`config.mk`:
```
export PLATFORM = asap7
export DESIGN_NAME = led_blink_array
export DESIGN_NICKNAME = d
export VERILOG_FILES = /design/src/rtl/led_blink_pkg.sv /design/src/rtl/blink_channel.sv /design/src/rtl/led_blink_array.sv
export SDC_FILE = /design/constraint.sdc
export NUM_CORES = 1
export LEC_CHECK = 0
export BUFFER_PORTS_ARGS = -buffer_cell BUFx2_ASAP7_75t_R
export CAP_MARGIN = 5
export CORE_AREA = 0.5 0.5 21.1 21.3
export CORNER = TC
export CTS_CLUSTER_SIZE = 28
export DETAILED_ROUTE_END_ITERATION = 8
export DIE_AREA = 0 0 21.6 21.8
export PLACE_DENSITY = 0.73
export SYNTH_ARGS = -nofsm -noshare
export SYNTH_HDL_FRONTEND = slang
export SYNTH_SLANG_ARGS = --single-unit
```
`constraint.sdc`:
```
# times in ps, capacitances in fF
create_clock -name clk -period 760 [get_ports clk]
set_input_delay 152 -clock clk [delete_from_list [all_inputs] [get_ports clk]]
set_output_delay 152 -clock clk [all_outputs]
set_load 0.5 [all_outputs]
```
`src/rtl/led_blink_pkg.sv`:
```
// Shared types and constants for the LED blinker array: channel modes and
// the Galois LFSR used for pseudo-random blink intervals.
package led_blink_pkg;

  typedef enum logic [1:0] {
    MODE_OFF    = 2'd0,
    MODE_ON     = 2'd1,
    MODE_BLINK  = 2'd2,
    MODE_RANDOM = 2'd3
  } mode_e;

  localparam int                LFSR_W    = 16;
  localparam logic [LFSR_W-1:0] LFSR_TAPS = 16'hB400;

  // One Galois step: shift right, fold the taps back in when a 1 falls out.
  // A non-zero state never maps to zero, so the sequence cannot lock up.
  function automatic logic [LFSR_W-1:0] lfsr_next(input logic [LFSR_W-1:0] v);
    return (v >> 1) ^ (v[0] ? LFSR_TAPS : '0);
  endfunction

endpackage

```
`src/rtl/blink_channel.sv`:
```
// One LED channel: holds its own mode / period / on-width, runs the tick
// counter, reloads the randomised period at each wrap and registers the LED.
module blink_channel
  import led_blink_pkg::*;
#(
  parameter int CNT_W  = 16,
  parameter int RAND_W = 8
) (
  input  logic              clk,
  input  logic              rstbtn,
  input  logic              i_wr,
  input  mode_e             i_mode,
  input  logic [CNT_W-1:0]  i_period,
  input  logic [CNT_W-1:0]  i_on,
  input  logic              i_tick,
  input  logic [RAND_W-1:0] i_rand,
  output logic              o_led
);

  // Period plus random offset, clamped to the largest counter value so a
  // long base period never wraps around into a short one.
  function automatic logic [CNT_W-1:0] sat_add(input logic [CNT_W-1:0]  a,
                                               input logic [RAND_W-1:0] b);
    logic [CNT_W:0] s;
    s = {1'b0, a} + {1'b0, {(CNT_W-RAND_W){1'b0}}, b};
    return s[CNT_W] ? {CNT_W{1'b1}} : s[CNT_W-1:0];
  endfunction

  mode_e            r_mode;
  logic [CNT_W-1:0] r_period;
  logic [CNT_W-1:0] r_on;
  logic [CNT_W-1:0] r_eff;
  logic [CNT_W-1:0] r_cnt;
  logic             r_led;

  logic [CNT_W:0]   w_cnt_inc;
  logic             w_wrap;
  logic             w_stall;
  logic [CNT_W-1:0] w_cnt_next;
  logic             w_led_next;
  logic             w_led_wr;
  logic [CNT_W-1:0] w_reload;

  // Counter is widened by one bit so cnt + 1 cannot overflow before the
  // compare; an effective period of zero always "wraps" and keeps cnt at 0.
  assign w_cnt_inc  = {1'b0, r_cnt} + {{CNT_W{1'b0}}, 1'b1};
  assign w_wrap     = (w_cnt_inc >= {1'b0, r_eff});
  assign w_stall    = (r_eff == '0);
  assign w_cnt_next = w_wrap ? '0 : w_cnt_inc[CNT_W-1:0];
  assign w_led_next = !w_stall && (w_cnt_next < r_on);
  assign w_reload   = sat_add(r_period, i_rand);

  // LED value straight after a write: the mode evaluated at cnt = 0.
  always_comb begin
    w_led_wr = 1'b0;
    case (i_mode)
      MODE_OFF:    w_led_wr = 1'b0;
      MODE_ON:     w_led_wr = 1'b1;
      MODE_BLINK,
      MODE_RANDOM: w_led_wr = (i_on != '0) && (i_period != '0);
      default:     w_led_wr = 1'b0;
    endcase
  end

  // Channel state: reset clears everything, a write beats a tick, and a
  // tick advances the counter according to the latched mode.
  always_ff @(posedge clk) begin
    if (rstbtn) begin
      r_mode   <= MODE_OFF;
      r_period <= '0;
      r_on     <= '0;
      r_eff    <= '0;
      r_cnt    <= '0;
      r_led    <= 1'b0;
    end else if (i_wr) begin
      r_mode   <= i_mode;
      r_period <= i_period;
      r_on     <= i_on;
      r_eff    <= i_period;
      r_cnt    <= '0;
      r_led    <= w_led_wr;
    end else if (i_tick) begin
      case (r_mode)
        MODE_OFF: begin
          r_cnt <= '0;
          r_led <= 1'b0;
        end
        MODE_ON: begin
          r_cnt <= '0;
          r_led <= 1'b1;
        end
        MODE_BLINK: begin
          r_cnt <= w_cnt_next;
          r_led <= w_led_next;
        end
        MODE_RANDOM: begin
          r_cnt <= w_cnt_next;
          r_led <= w_led_next;
          if (w_wrap) begin
            r_eff <= w_reload;
          end
        end
        default: begin
          r_cnt <= '0;
          r_led <= 1'b0;
        end
      endcase
    end
  end

  assign o_led = r_led;

endmodule

```
`src/rtl/led_blink_array.sv`:
```
// Multi-channel LED blinker: decodes configuration writes onto the channel
// array, flags writes to channels that do not exist, and runs the shared
// LFSR that feeds the pseudo-random blink mode.
module led_blink_array
  import led_blink_pkg::*;
#(
  parameter int          NUM_CH    = 3,
  parameter int          CNT_W     = 16,
  parameter int          RAND_W    = 8,
  parameter logic [15:0] LFSR_SEED = 16'hACE1,
  localparam int         CH_W      = (NUM_CH > 1) ? $clog2(NUM_CH) : 1
) (
  input  logic              clk,
  input  logic              rstbtn,
  input  logic              tick_en,
  input  logic              cfg_we,
  input  logic [CH_W-1:0]   cfg_ch,
  input  logic [1:0]        cfg_mode,
  input  logic [CNT_W-1:0]  cfg_period,
  input  logic [CNT_W-1:0]  cfg_on,
  output logic [NUM_CH-1:0] led,
  output logic              cfg_err
);

  // A zero seed would freeze the LFSR, so it is quietly replaced by 1.
  localparam logic [LFSR_W-1:0] SEED_EFF = (LFSR_SEED == '0) ? 16'h0001 : LFSR_SEED;
  localparam logic [CH_W:0]     NUM_CH_L = (CH_W+1)'(NUM_CH);

  logic [LFSR_W-1:0] r_lfsr;
  logic              r_cfg_err;
  logic              w_bad_wr;
  logic [NUM_CH-1:0] w_wr;
  logic [NUM_CH-1:0] w_led;
  mode_e             w_mode;

  assign w_mode   = mode_e'(cfg_mode);
  assign w_bad_wr = cfg_we && ({1'b0, cfg_ch} >= NUM_CH_L);

  // Shared LFSR advances once per prescaler tick; all channels see the
  // same value in a given tick.
  always_ff @(posedge clk) begin
    if (rstbtn) begin
      r_lfsr <= SEED_EFF;
    end else if (tick_en) begin
      r_lfsr <= lfsr_next(r_lfsr);
    end
  end

  // Bad-address flag is a single-cycle pulse following the offending write.
  always_ff @(posedge clk) begin
    if (rstbtn) begin
      r_cfg_err <= 1'b0;
    end else begin
      r_cfg_err <= w_bad_wr;
    end
  end

  for (genvar g = 0; g < NUM_CH; g++) begin : g_ch
    assign w_wr[g] = cfg_we && (cfg_ch == CH_W'(g));

    blink_channel #(
      .CNT_W  (CNT_W),
      .RAND_W (RAND_W)
    ) u_ch (
      .clk      (clk),
      .rstbtn   (rstbtn),
      .i_wr     (w_wr[g]),
      .i_mode   (w_mode),
      .i_period (cfg_period),
      .i_on     (cfg_on),
      .i_tick   (tick_en),
      .i_rand   (r_lfsr[RAND_W-1:0]),
      .o_led    (w_led[g])
    );
  end

  assign led     = w_led;
  assign cfg_err = r_cfg_err;

endmodule

```
==> metrics.md <==
| Metric | Value |
|---|---|
| Postcts setup bufs | `0` |
| P_leak | `~210 nW` |
| Top Ports | `44` |
| # DRC | `0` |
| Maxcap violations | `0` |
| Hold Startpoint | `g_ch[2].u_ch.r_period[9]` |
| TritonCTS Buffers | `28` |
| First-pass GRT wire length | `roughly 7400 µm` |
| Tmin final | `675 ps` |
| Antenna Nets Post-Route | `0` |
| # rows | `76` |
| Final WL | `between 4000 and 5000 µm` |
| Vias in the first global route | `~14,000` |
| Seq/Total Area, Yosys | `30.3%` |
| Worst rel slew slack | `between 20% and 30%` |
| Yosys synthesis warning count | `1` |
| Synthesis-to-layout area growth | `4.88%` |
| CTS tree | `built` |
| Total Nets Final | `1,698` |
| Finished Cell Area | `approximately 220 µm²` |
| Pin count of the biggest net entering global routing | `56` |
| Starting Density | `49.8%` |
| WP data arrival | `758 ps` |
| Worst-skew pair later-pin latency | `105 ps` |
| Total die area | `471 µm²` |
| Drt first pass iters | `4` |
| Top area cells in the synthesized netlist | `DFFHQNx1 (30%), OA211x2 (8.0%), NAND2x1 (6.6%)` |
| Synth area leader | `DFFHQNx1` |
| Cells after Synth | `around 1,700` |
| Top-area cell type share of the netlist area | `30.3%` |
| Syn Nets | `1,716` |
| Via count | `between 15,000 and 20,000` |
| #FFs+latches synth | `roughly 220` |
| Remaining Overflow, GRT | `0` |
| Final Hold Viols | `0` |
| Cts repair resizes | `0` |
| Startpoint types | `register` |
| RSZ-0062 raised after global routing | `false` |
| Worst IR Drop VDD | `1.69 mV` |
| Synth Flop Type | `DFFHQNx1` |
| 1st-iter DRT viols | `487` |
| Power density over the cells | `4000 nW/µm²` |
| Global Route Usage Sum | `approximately an eighth` |
| Worst-path clk slew | `16 ps` |
| Total power | `about 880 µW` |
| CP cell instances | `FAx1 -> FAx1 -> MAJx2 -> MAJx2 -> MAJx2 -> MAJx2 -> FAx1 -> INVx1 -> OR3x1 -> OR3x1 -> OR3x1 -> OR2x2 -> NOR2x1 -> AOI21x1 -> OR3x1 -> OA211x2 -> NOR2x1` |
| Final Wtd Congestion | `0.581` |
| Slew at the pin with the worst max-slew slack | `250 ps` |
| Final setup TNS | `0 ps` |
| Final setup violating endpoints | `0` |
| Worst Setup End Kind | `register` |
| CP required | `between 800 and 900 ps` |
| Max Clock Freq | `~1.5 GHz` |
| IO Port Bufs | `43` |
| CP max-delay cell | `DFFHQNx1` |
| Clock sink count | `218` |
| Worst Setup SP | `r_lfsr[1]` |
| RR Startpoint | `r_lfsr[1]` |
| Final std cells w/o fill | `1,819` |
| H-tree levels | `1` |
| Worst-path fanout max | `9` |
| Avg Vias per Cell | `slightly below 9` |
| CTS max path bufs | `3` |
| Worst hold path class | `reg2reg` |
| Final HPWL DP | `between 3000 and 4000 µm` |
| Root Buffer | `BUFx4` |
| CTS hold repair buffers | `0` |
| Ys async rst share | `0%` |
| Fin crit share | `88.9%` |
| Synth unique cells | `48` |
| Average wire per standard cell | `2.67 µm` |
| Crit-path max cell delay | `83 ps` |
| Worst slack at placement | `98.5 ps` |
| Placed Instances | `1,768` |
| Post-route setup slack | `between 80 and 90 ps` |
| Crit Path Class | `reg2reg` |
| Worst clock skew | `8.37 ps` |
| Cell Area, Placed | `approximately 210 µm²` |
| Core area | `421 µm²` |
| Die H | `21.8 µm` |
| Final Slew Violations | `0` |
| Die W | `21.6 µm` |
| Share of cells above drive strength 1 | `35.9%` |
| Synthesized area | `210 µm²` |
| Syn avg cell area | `0.126 µm²` |
| N_diodes | `0` |
| Status | `finished, final reports clean` |
-- sequential cells by signal, summed over array words and instances, names as in the netlist --
name                cells
r_lfsr                 16
g_ch.u_ch.o_led         3
g_ch.u_ch.r_eff        48
g_ch.u_ch.r_period     48
g_ch.u_ch.r_on         48
cfg_err                 1
g_ch.u_ch.r_mode        6
g_ch.u_ch.r_cnt        48
-- where the power goes --
part / leakage, nW / internal, mW / switching (mW)
registers: 48.4 / 0.358 / 0.0181
clock network: 13.0 / 0.237 / 0.133
logic: 149 / 0.0638 / 0.0693
total: 211 / 0.659 / 0.220
-- cell usage after synthesis (3+ instances only) --
cell and n:
AO22x1 14, BUFx2 96, OA21x2 88, BUFx3 6, OR3x1 74, AO221x1 7, DFFHQNx1 218, AOI21x1 23
NAND3x1 3, OA31x2 5, AOI22x1 3, AOI221x1 3, OR4x1 26, MAJx2 29, NOR2x1 86, FAx1 12
AND2x2 60, AND5x1 7, OR5x1 13, NOR3x1 7, NAND2x1 159, AOI211x1 14, OAI21x1 32, XOR2x2 28
OA211x2 144, AO32x1 22, OA22x2 3, INVx1 107, AO21x1 130, OR2x2 53, OAI22x1 12, AO211x2 7
OA222x2 8, AND3x1 71, AND4x1 26, XNOR2x2 51
-- critical path: cells and delay by family, from the launching register on --
kind | cells | cell delay (ps)
adders and majority gates | 7 | 249
and+or+nand+nor | 7 | 239
DFF | 1 | 83
AOI/OAI and AO/OA | 2 | 56
buffers and inverters | 1 | 22
-- logic make-up after synthesis --
| group | after synthesis | synth area share, % |
|---|---|---|
| xor gates and xnor gates | 80 | 6.13 |
| buffers and inverters | 213 | 6.05 |
| DFF | 218 | 30.3 |
| AOI/OAI and AO/OA | 521 | 28.6 |
| and+or+nand+nor | 591 | 25.9 |
| adders and majority gates | 41 | 2.99 |
-- routing by layer --
layer  track usage (%)  routed length [µm]
M2                30.2                1900
M3                24.8                2380
M4                2.01                 456
M5                2.19                 119
M6                   0                   0
M7                   0                   0
-- placed cells by master (no fill, tap or decap), types with 8 or more instances in the layout --
cell type  synthesis  routed
DFFHQNx1         218     218
NAND2x1          159     159
OA211x2          144     144
AO21x1           130     130
INVx1            107     106
OA21x2            88      88
NOR2x1            86      86
OR3x1             74      74
AND3x1            71      71
AND2x2            60      60
OR2x2             53      53
XNOR2x2           51      51
BUFx2             96      47
OAI21x1           32      32
MAJx2             29      29
XOR2x2            28      28
OR4x1             26      26
AND4x1            26      26
BUFx8              0      25
AOI21x1           23      23
AO32x1            22      22
AO22x1            14      14
AOI211x1          14      14
OR5x1             13      13
BUFx3              6      13
OAI22x1           12      12
FAx1              12      12
BUFx10             0       9
OA222x2            8       8
-- per-stage QoR --
stage          hold slack [ps]  utilization [%]
2_1_floorplan             53.9                -
4_1_cts                   58.2             52.2
3_5_place_dp              58.1             50.0
6_report                  57.4             52.2
3_3_place_gp              55.9             50.0
5_1_grt                   59.7             52.2
-- area by class of cell --
class	count	area, µm²
Clock buffer	51	9.21
Fill cell	2170	201
Inverter	108	4.77
Multi-Input combinational cell	1233	133
Sequential cell	218	63.6
Tap cell	152	4.43
Timing Repair Buffer	57	4.49
-- worst paths after layout --
path	end	depth (start not counted)	slack [ps]
max	g_ch[0].u_ch.r_eff[13]	17	85
min	g_ch[2].u_ch.r_period[9]	1	57
max reg2reg	g_ch[0].u_ch.r_eff[13]	17	85
min reg2reg	g_ch[2].u_ch.r_period[9]	1	57
No activity file was read; power rests on OpenSTA's default activity.
